--- src/rtl/instr_encoder_loader.sv ---
// Packs instruction fields into 32-bit MIPS-style words and streams them into
// instruction memory through a registered write port, one word per accepted request.
module instr_encoder_loader #(
    parameter int ADDR_W = 6
) (
    input  logic              clk,
    input  logic              rst,
    input  logic              start,
    input  logic              finish,
    input  logic              in_valid,
    output logic              in_ready,
    input  logic [1:0]        in_kind,
    input  logic [5:0]        in_funct,
    input  logic [4:0]        in_rs,
    input  logic [4:0]        in_rt,
    input  logic [4:0]        in_rd,
    input  logic [15:0]       in_imm,
    output logic              wr_en,
    output logic [ADDR_W-1:0] wr_addr,
    output logic [31:0]       wr_data,
    output logic              bad_funct,
    output logic [ADDR_W:0]   count,
    output logic              done
);

    typedef enum logic [1:0] {IDLE, LOAD, DONE} state_t;

    state_t            state, state_nxt;
    logic [ADDR_W-1:0] ptr;
    logic              xfer, legal, wr, last, restart;

    function automatic logic funct_legal(input logic [5:0] f);
        case (f)
            6'b100000, 6'b100010, 6'b100100, 6'b100101, 6'b101010: return 1'b1;
            default: return 1'b0;
        endcase
    endfunction

    // Opcodes match the values the UDC decoder expects, including its lw/sw assignment.
    function automatic logic [31:0] encode(input logic [1:0]  kind,
                                           input logic [5:0]  funct,
                                           input logic [4:0]  rs,
                                           input logic [4:0]  rt,
                                           input logic [4:0]  rd,
                                           input logic [15:0] imm);
        case (kind)
            2'b00:   return {6'b000000, rs, rt, rd, 5'b00000, funct};
            2'b01:   return {6'b101011, rs, rt, imm};
            2'b10:   return {6'b100011, rs, rt, imm};
            default: return {6'b000100, rs, rt, imm};
        endcase
    endfunction

    assign xfer    = in_valid && in_ready;
    assign legal   = (in_kind != 2'b00) || funct_legal(in_funct);
    assign wr      = xfer && legal;
    assign last    = &ptr;
    assign restart = (state != LOAD) && start;

    always_ff @(posedge clk) begin
        if (rst) state <= IDLE;
        else     state <= state_nxt;
    end

    always_comb begin
        state_nxt = state;
        case (state)
            IDLE:    if (start) state_nxt = LOAD;
            LOAD:    if (finish || (wr && last)) state_nxt = DONE;
            DONE:    if (start) state_nxt = LOAD;
            default: state_nxt = IDLE;
        endcase
    end

    always_comb begin
        in_ready = (state == LOAD);
        done     = (state == DONE);
    end

    // Write stage: the accepted request appears on the memory port one cycle later.
    always_ff @(posedge clk) begin
        if (rst) begin
            wr_en     <= 1'b0;
            bad_funct <= 1'b0;
            wr_addr   <= '0;
            wr_data   <= '0;
            count     <= '0;
            ptr       <= '0;
        end else begin
            wr_en     <= wr;
            bad_funct <= xfer && !legal;
            if (restart) begin
                ptr   <= '0;
                count <= '0;
            end else if (wr) begin
                wr_addr <= ptr;
                wr_data <= encode(in_kind, in_funct, in_rs, in_rt, in_rd, in_imm);
                count   <= count + (ADDR_W+1)'(1);
                // The session ends on the top word, so the pointer is held rather than wrapped.
                if (!last) ptr <= ptr + ADDR_W'(1);
            end
        end
    end

endmodule

--- config.mk ---
export PLATFORM = asap7
export DESIGN_NAME = instr_encoder_loader
export DESIGN_NICKNAME = d
export VERILOG_FILES = /design/src/rtl/instr_encoder_loader.sv
export SDC_FILE = /design/constraint.sdc
export NUM_CORES = 1
export LEC_CHECK = 0
export BUFFER_PORTS_ARGS = -buffer_cell BUFx4_ASAP7_75t_R
export CELL_PAD_IN_SITES_DETAIL_PLACEMENT = 0
export CELL_PAD_IN_SITES_GLOBAL_PLACEMENT = 1
export CORE_UTILIZATION = 36
export CORNER = BC
export CTS_CLUSTER_DIAMETER = 5
export DETAILED_ROUTE_END_ITERATION = 8
export PLACE_DENSITY = 0.75
export SYNTH_ARGS = -nofsm -noshare
export SYNTH_HDL_FRONTEND = slang
export SYNTH_SLANG_ARGS = --single-unit
--- constraint.sdc ---
# times in ps, capacitances in fF
create_clock -name clk -period 170 [get_ports clk]
set_input_delay 25.5 -clock clk [delete_from_list [all_inputs] [get_ports clk]]
set_output_delay 25.5 -clock clk [all_outputs]
set_load 2 [all_outputs]
# Word level (Yosys, flattened, before mapping)
# Cells that the tools add are included.
# op_classes
n_addsub	2
multipliers	0
n_div	0
n_lt_le_gt_ge	0
n_eq_ne	12
shift	0
n_mux	5
bitwise_logic	2
n_reduce_logical	18
# op_table
operator	count
$pmux W32 S3	1
$eq A6 B6 Y1 const B	5
$add A7 B1 Y7 const B	1
$add A6 B1 Y6 const B	1
$ne A2 B1 Y1 const B	3
$reduce_and A2 Y1	3
$reduce_and A6 Y1	1
$logic_and A1 B1 Y1	5
$reduce_or A5 Y1	1
$eq A2 B1 Y1 const B	2
$eq A2 B2 Y1 const B	2
$logic_not A2 Y1	2
$mux W2	2
$pmux W2 S2	1
$reduce_or A2 Y1	2
$logic_or A1 B1 Y1	2
$not A1 Y1	2
$reduce_bool A2 Y1	1
$logic_not A1 Y1	1
$mux W1	1
# totals
regBits	55
latch_bits	0
ramBits	0
rom_bits	0
in_bits	44
wordCells	46
memories	0

# Logic depth before layout (Yosys ltp)
# Gate-level depths: netlist of run 1.
# logic_depth
word_depth	9
mapped_depth	7
ltp_nobuf	5

# Worst setup path before layout of run 1
# No wires, ideal clock.
# synth_timing
kind	register to register
start	register state[0]
end	register count[3]
arrival_ps	163.7
slack_ps	-8.8
stages_incl_launch_ff	7
n_path_buf	2
path_cell_list	DFFHQNx1 INVx2 AND3x1 BUFx3 BUFx2 AND5x1 AO21x1
# synth_between
elab_chain_len	3
word_cells_on_any_way	6
classes_between	eq/ne (2); reduce/logical (4)
# synth_lines
item	line	rtl
start, declared	28	state_t state, state_nxt;
start signal, assigned	62	else state <= state_nxt;
$ne A2 B1 Y1 / $eq A2 B1 Y1 (equally long branches)	58, 76	
$logic_and A1 B1 Y1 (on tied branches)	58, 54	
$reduce_or A2 Y1 (no line) / $logic_and A1 B1 Y1 (equally long branches)	n/a	
end signal, assigned	98	count <= count + (ADDR_W+1)'(1);
end, declared	22	output logic [ADDR_W:0] count,
# Several ways; a longest one is shown, not always the timed one.
# A chain may end at the register's enable or synchronous reset.

# Worst setup path after layout of run 1
# layout_timing
start	register state[1]
end	register wr_data[0]
# layout_between
elab_chain_len	4
word_cells_on_any_way	7
classes_between	eq/ne (2); bitwise (1); reduce/logical (4)
# layout_lines
item	line	rtl
$eq A2 B1 Y1 / $ne A2 B1 Y1 (equally long branches)	76, 58	
$logic_and A1 B1 Y1 (on tied branches)	54, 58	
$logic_and A1 B1 Y1 / $not A1 Y1 (equally long branches)	n/a	
$reduce_and A2 Y1 (no line) *	n/a	
end signal, assigned	97	wr_data <= encode(in_kind, in_funct, in_rs, in_rt, in_rd, in_imm);
end, declared	20	output logic [31:0] wr_data,
# Every way passes the cells marked *; elsewhere a longest branch is shown, timed or not.

==> results.cfg, run 1 <==
[sta]
finalHoldViolCount = 0
skew_ps = 4.55
period_needed_ps = 173
setup_viol = 16
setup_ws_ps = -3.48
finalMaxSlewViolations = 0
period_share = 1.02
slew_headroom = 0.757
rsz0062_at_grt = true
tightest_slew_ps = 77.7
fmax_mhz = 5760

[power_and_ir_drop]
power_mw = 0.961
vdd_drop_max_uv = 5560
power_leakage_nw = 39.0
power_density_nw_per_um2 = 17000

[route]
via_per_inst = 6.13
wl_m2_um = 366
totalWireLength_um = 910
dr_wl_m4_um = 108
ant_nets = 0
drc_errors = 0
dr_wl_m3_um = 406
drt-pass1-iter-count = 3
wl_per_cell_um = 1.74
drtIter0Drc = 55
vias = 3204

[die]
start_util = 0.366
rows = 38
boundaryPins = 93
dieArea_um2 = 153
core_area_um2 = 106
die_y_um = 12.4
die_w_um = 12.4

[clock_network]
cts_made_buffers = 5
cts_max_path_buffers = 2
clk_pin_slew_ps = 38
clkLatencyLatePin_ps = 44
cts_root_buf = BUFx2
cts_tree = built
htree_num_levels = 2
clock-sinks = 52

[run]
drv_cap = 0

[setup_path]
cp-start-kind = register
crit_required_ps = 202
reg2regPathDepth = 7
endpoint_kind = register
critPathKind = register to register
cp.arrival_ps = 205
path_max_fanout = 7

[placed_design]
port_buffers = 91
dpl-instance-area_um2 = 52.5
dp_hpwl_um = 684
dp_cells = 499
gp_congestion = 0.585
dpl_worst_slack_ps = -8.33

[finish]
instances_no_fill = 523
nNetsFinal = 490
postLayoutCellArea_um2 = 56.5
nFillCells = 581
syn2layout_area_growth_pct = 45.6
final_util = 0.533
layout-drive-gt1-share = 0.470
num_antenna_cells = 0

[yosys]
synth_cell_type_count = 30
synth_fp_nets = 358
syn_area_um2 = 38.8
ys.warnings.count = 1
synth.avg_cell_area_um2 = 0.124
ys_ff_latch = 52
ys_seq_area_frac = 0.391
syn_inst = 314

[grt]
overflow = 0
grt_pass1_vias = 3132
grtUsageTotal = 0.0712
grt_pass1_wl_um = 1430
grt_max_degree = 23

[outcome]
outcome = complete, but fails checks
violations = setup timing

[worst_hold_path]
hold_depth = 3
worstHoldPathType = input pin to register
[layer usage]
metal  part of all wire  up-vias  global-route usage
M1                    -     1312                   -
M2                 0.40     1655               0.160
M3                 0.45      202               0.134
M4                 0.12       35              0.0355
M5                0.032        0              0.0201
M6                    0        0                   0
M7                    0        -                   0
[what timing repair did]
item | 4_1_cts | 5_1_grt
hold endpoints to repair | 6 | 0
cloned | 0 | 1
endpoints found under the setup margin | 12 | 42
resized for setup | 12 | 19
setup buffers | 4 | 5
pin swaps | 4 | 20
hold buffers | 6 | 0
[layout make-up]
cell class | count | area, um2 | share of cell area
repair buffers | 149 | 15.8 | 0.281
clock inverters | 3 | 0.467 | 0.00826
flip-flops and latches | 52 | 15.2 | 0.269
clock buffers | 5 | 0.365 | 0.00646
tie cells | 1 | 0.0437 | 0.000775
inverters | 60 | 2.67 | 0.0473
multi-input cells | 177 | 19.7 | 0.348
well taps | 76 | 2.22 | 0.0393
[flip-flops by register name, indices dropped and copies added, names as in the netlist]
| register | cells |
|---|---|
| wr_data | 29 |
| wr_addr | 6 |
| bad_funct | 1 |
| state | 2 |
| count | 7 |
| wr_en | 1 |
| ptr | 6 |
[synth_stat cells (all sizes together)]
cell type | count | share of area
OR3 | 24 | 0.054
AND5 | 4 | 0.012
OR2 | 2 | 0.0045
NOR2 | 6 | 0.014
NAND2 | 30 | 0.069
TIELO | 1 | 0.0011
NOR3 | 1 | 0.0041
AND3 | 8 | 0.018
AND2 | 7 | 0.017
OA211 | 19 | 0.057
AO21 | 22 | 0.050
DFFHQN | 52 | 0.39
INV | 60 | 0.068
OR4 | 3 | 0.0079
OR5 | 3 | 0.0090
AOI221 | 1 | 0.0053
AND4 | 12 | 0.032
AOI211 | 12 | 0.054
BUF | 25 | 0.064
OA21 | 6 | 0.016
AO31 | 1 | 0.0060
XOR2 | 1 | 0.0041
AOI21 | 11 | 0.033
OAI21 | 3 | 0.0090
[worst max-delay path, cell delays in order (launching register included)]
cell	delay [ps]
DFFHQNx1	48
BUFx3	17
AND3x1	20
BUFx6f	17
BUFx12f	16
NAND2x2	9
BUFx6f	17
AOI211x1	11
[per-stage QoR]
step           hold slack (ps)  TNS (ps)
3_3_place_gp              38.6      -171
2_1_floorplan             30.0     -1.14
5_1_grt                   3.35      -101
3_5_place_dp              38.6      -194
6_report                  5.27     -31.3
4_1_cts                   4.46     -1.68
[where the power goes]
group | total (mW) | internal [mW] | switching (mW)
combinational | 0.247 | 0.140 | 0.106
sequential | 0.493 | 0.485 | 0.00877
clock | 0.221 | 0.0546 | 0.166
[kinds of logic after synthesis]
kind of cell           synth area share
AND/OR/NAND/NOR                   0.241
buffers and inverters             0.132
AO/OA/AOI/OAI                     0.230
flip-flops                        0.391
XOR/XNOR                        0.00414
other                           0.00113
[final timing paths]
| path | slack [ps] | from | to |
|---|---|---|---|
| min | 5 | rst | count[6] |
| max | -3 | state[1] | wr_data[0] |
| max reg2reg | -3 | state[1] | wr_data[0] |
| min reg2reg | 40 | count[4] | count[4] |
[cell usage in the layout (no fill, tap or decap), drive strengths merged, types with 4 or more instances in the layout]
cell type / instances
OR3: 24
OA21: 6
AO21: 22
NAND2: 30
AOI21: 11
AND5: 4
OA211: 19
AND3: 8
DFFHQN: 52
AND2: 8
NOR2: 6
INV: 62
AOI211: 12
AND4: 12
BUF: 154
No activity file was read; power rests on OpenSTA's default activity.
==> run 2, diff against run 1 <==
--- a/config.mk
+++ b/config.mk
@@ -13,6 +13,7 @@
 export CTS_CLUSTER_DIAMETER = 5
 export DETAILED_ROUTE_END_ITERATION = 8
 export PLACE_DENSITY = 0.75
+export SKIP_CTS_REPAIR_TIMING = 1
 export SYNTH_ARGS = -nofsm -noshare
 export SYNTH_HDL_FRONTEND = slang
 export SYNTH_SLANG_ARGS = --single-unit
==> run 2 against run 1 <==
The flow still finishes with violations (setup timing). Global-route usage decreased by 0.11 points. Final cell count decreased by 0.19%. Combinational power decreased by 2%.
==> results.cfg, run 2 (synthesized netlist as in run 1, its figures left out) <==
[outcome]
outcome = complete, but fails checks
violations = setup timing

[clock_network]
cts_max_path_buffers = 2
cts_root_buf = BUFx2
clkLatencyLatePin_ps = 45
cts_made_buffers = 5
clk_pin_slew_ps = 38
htree_num_levels = 2
clock-sinks = 52
cts_tree = built

[die]
rows = 38
die_y_um = 12.4
core_area_um2 = 106
start_util = 0.366
die_w_um = 12.4
boundaryPins = 93
dieArea_um2 = 153

[finish]
max_flop_register = wr_data
largest_reg_flops = 29
syn2layout_area_growth_pct = 44.5
reg_top3 = wr_data x29, count x7
nFillCells = 584
num_antenna_cells = 0
nNetsFinal = 489
layout_common_cells = BUFx4 (89), INVx1 (57), DFFHQNx1 (51)
final_common_cell = BUFx4
layout-drive-gt1-share = 0.460

[grt]
grt_pass1_vias = 3094
grt_pass1_wl_um = 1410
grt_max_degree = 23
grtUsageTotal = 0.0701
overflow = 0

[placed_design]
gp_congestion = 0.585
port_buffers = 91
dp_hpwl_um = 684

[sta]
setup_ws_ps = -4.02
rsz0062_at_grt = true
fmax_mhz = 5750
period_share = 1.02
period_needed_ps = 174
slew_headroom = 0.757
finalHoldViolCount = 0
tns_ps = -19.5
finalMaxSlewViolations = 0
tightest_slew_ps = 77.8
setup_viol = 13
skew_ps = 4.86

[setup_path]
r2r-end = ptr[1]
reg2reg_from = state[1]
crit_required_ps = 205
cp.arrival_ps = 209
r2r_slack_ps = -4
path_max_fanout = 6
critPathKind = register to register
cp-start-kind = register
endpoint_kind = register
reg2regPathDepth = 6

[route]
drt-pass1-iter-count = 2
drc_errors = 0
drtIter0Drc = 44
vias = 3205
wl_per_cell_um = 1.74
dr_wl_m3_um = 404
ant_nets = 0
totalWireLength_um = 907
dr_wl_m4_um = 111
via_per_inst = 6.14
wl_m2_um = 359

[worst_hold_path]
hp-start = rst
hold_depth = 3
min_to = count[6]
worstHoldPathType = input pin to register

[power_and_ir_drop]
power_density_nw_per_um2 = 17100
power_leakage_nw = 38.5
vdd_drop_max_uv = 5550
power_mw = 0.957

[run]
drv_cap = 0
## run 2: layout make-up
cell class / count / area (um2) / area share
multi-input combinational: 177 / 19.4 / 0.346
timing repair buffer: 148 / 15.7 / 0.281
sequential: 52 / 15.2 / 0.271
inverter: 60 / 2.67 / 0.0476
tap: 76 / 2.22 / 0.0395
clock inverter: 3 / 0.467 / 0.00832
clock buffer: 5 / 0.365 / 0.00650
tie: 1 / 0.0437 / 0.000780
## run 2: worst max-delay path by stage
stage | end | start | depth (start not counted)
3_5_place_dp | wr_addr[1] | in_funct[4] | 8
2_1_floorplan | count[3] | state[0] | 6
5_1_grt | ptr[1] | state[1] | 6
3_3_place_gp | count[1] | in_funct[4] | 8
6_report | ptr[1] | state[1] | 6
4_1_cts | in_ready | state[0] | 4
## run 2: report_power, final
group | total, mW | internal, mW | switching (mW)
combinational | 0.242 | 0.138 | 0.104
clock | 0.221 | 0.0546 | 0.166
sequential | 0.494 | 0.485 | 0.00886
## run 2: per-layer routing
layer,track usage,vias to the layer above,share of wire
M7,0,-,0
M6,0,0,0
M5,0.0223,0,0.034
M4,0.0353,38,0.12
M3,0.129,219,0.45
M2,0.159,1638,0.40
M1,-,1310,-
## run 2: worst max-delay path, stage by stage, from the launching register on
cell      delay (ps)
DFFHQNx1          51
INVx2              9
OR3x2             33
BUFx6f            17
OR3x1             25
OAI21x1           10
AND3x1            18
## run 2: stage by stage
step	utilization	cells	worst slack, ps	instance area (um2)	hold WS, ps
2_1_floorplan	-	314	-1.14	39.0	30.0
3_3_place_gp	0.496	499	-7.13	52.5	38.6
6_report	0.530	522	-4.02	56.0	4.55
5_1_grt	0.530	522	-9.30	56.0	3.08
3_5_place_dp	0.496	499	-8.33	52.5	38.6
4_1_cts	0.504	507	-10.2	53.3	-1.25
==> run 3, diff against run 2 <==
--- a/config.mk
+++ b/config.mk
@@ -6,6 +6,7 @@
 export NUM_CORES = 1
 export LEC_CHECK = 0
 export BUFFER_PORTS_ARGS = -buffer_cell BUFx4_ASAP7_75t_R
+export CAP_MARGIN = 25
 export CELL_PAD_IN_SITES_DETAIL_PLACEMENT = 0
 export CELL_PAD_IN_SITES_GLOBAL_PLACEMENT = 1
 export CORE_UTILIZATION = 36
==> constraint.sdc (replaced) <==
# times in ps, capacitances in fF
create_clock -name clk -period 170 [get_ports clk]
set_input_delay 8.5 -clock clk [delete_from_list [all_inputs] [get_ports clk]]
set_output_delay 8.5 -clock clk [all_outputs]
set_load 2 [all_outputs]
==> run 3 against run 2 <==
The flow finishes with violations (hold timing). Global-route usage fell by 0.060 points. Sequential power barely moved. Critical path depth did not move.
==> results.cfg, run 3 (synthesized netlist as in run 1, its figures left out) <==
[setup_path]
crit_required_ps = 204
critPathKind = register to register
cpMaxStageDelayCell = DFFHQNx2
cp-start-kind = register
max_stage_delay_ps = 53
endpoint_kind = register
cp.arrival_ps = 203
path_max_fanout = 4
path_cells = INVx2 > AND3x2 > BUFx3 > AND5x2 > AO21x1 > AND3x1

[clock_network]
cts_tree = built
clock-sinks = 52
cts_max_path_buffers = 2
cts_root_buf = BUFx2
clkLatencyLatePin_ps = 43
htree_num_levels = 2
clk_pin_slew_ps = 37
cts_made_buffers = 5

[route]
drt-pass1-iter-count = 3
ant_nets = 0
via_per_inst = 6.18
drc_errors = 0
vias = 3162
totalWireLength_um = 888
drtIter0Drc = 34
wl_per_cell_um = 1.73

[finish]
layout-drive-gt1-share = 0.438
nFillCells = 595
final_util = 0.504
nNetsFinal = 479
syn2layout_area_growth_pct = 37.6
multi_input_area_um2 = 18.7
final_common_cell = BUFx4
postLayoutCellArea_um2 = 53.3
layout_common_cells = BUFx4 (91), INVx1 (58), DFFHQNx1 (51)
num_antenna_cells = 0
max_flop_register = wr_data
reg_top3 = wr_data x29, count x7
regArea_um2 = 15.2
largest_reg_flops = 29

[sta]
finalMaxSlewViolations = 0
hold_ws_ps = -0.0128
tns_ps = 0
finalHoldViolCount = 1
rsz0062_at_grt = true
setup_viol = 0
fmax_mhz = 5920
period_share = 0.993
tightest_slew_ps = 84.0
period_needed_ps = 169
slew_headroom = 0.738
skew_ps = 5.89

[run]
drv_cap = 0

[power_and_ir_drop]
power_leakage_nw = 35.4
power_mw = 1.00
power_density_nw_per_um2 = 18800
vdd_drop_max_uv = 7650

[grt]
overflow = 0
grt_pass1_vias = 2945
grt_max_degree = 20
grt_pass1_wl_um = 1380
grtUsageTotal = 0.0695

[outcome]
violations = hold timing
outcome = complete, but fails checks

[die]
start_util = 0.366
die_y_um = 12.4
dieArea_um2 = 153
die_w_um = 12.4
core_area_um2 = 106
boundaryPins = 93
rows = 38

[worst_hold_path]
worstHoldPathType = input pin to register

[placed_design]
port_buffers = 91
dpl-instance-area_um2 = 50.9
dp_hpwl_um = 675
gp_congestion = 0.558
-- run 3: changes by cell type in the layout (fill, tap and decap cells not counted), moves of 3 or more --
cell,delta
AND2x4,-3
BUFx12f,-3
BUFx2,+13
BUFx3,-9
BUFx6f,-12
-- run 3: routing by layer --
layer / track usage / vias up / wire length (um)
M7: 0 / - / 0
M4: 0.0392 / 40 / 108
M5: 0.0226 / 0 / 34
M1: - / 1289 / -
M3: 0.124 / 186 / 385
M2: 0.158 / 1647 / 359
M6: 0 / 0 / 0
-- run 3: power by group --
part           total (mW)  internal (mW)  switching, mW
logic               0.216          0.119         0.0977
registers           0.493          0.484        0.00847
clock network       0.292          0.140          0.152
-- run 3: cell type report --
type | count | area share
Sequential cell | 52 | 0.285
Tap cell | 76 | 0.0415
Multi-Input combinational cell | 176 | 0.350
Tie cell | 1 | 0.000820
Timing Repair Buffer | 139 | 0.255
Inverter | 60 | 0.0497
Clock buffer | 8 | 0.0186
-- run 3: critical path: cells and delay by family, from the launching register on --
family	cells	cell delay (ps)
AO/OA/AOI/OAI	1	14
AND/OR/NAND/NOR	3	67
flip-flops	1	53
buffers and inverters	2	26
-- run 3: worst paths after layout --
path | start | endpoint | slack, ps | cells past startpoint
min | rst | count[6] | -0.01 | 4
max | state[0] | ptr[3] | 1 | 6
min reg2reg | count[4] | count[4] | 41 | 1
max reg2reg | state[0] | ptr[3] | 1 | 6
-- run 3: metrics by stage --
step / instances / worst slack, ps / hold slack (ps)
after CTS: 494 / -0.649 / -17.8
after global routing: 512 / -1.84 / 0.239
after global placement: 486 / 0.515 / 31.2
final: 512 / 1.19 / -0.0128
after floorplan: 314 / -1.14 / 13.0
after detailed placement: 486 / -0.460 / 31.0
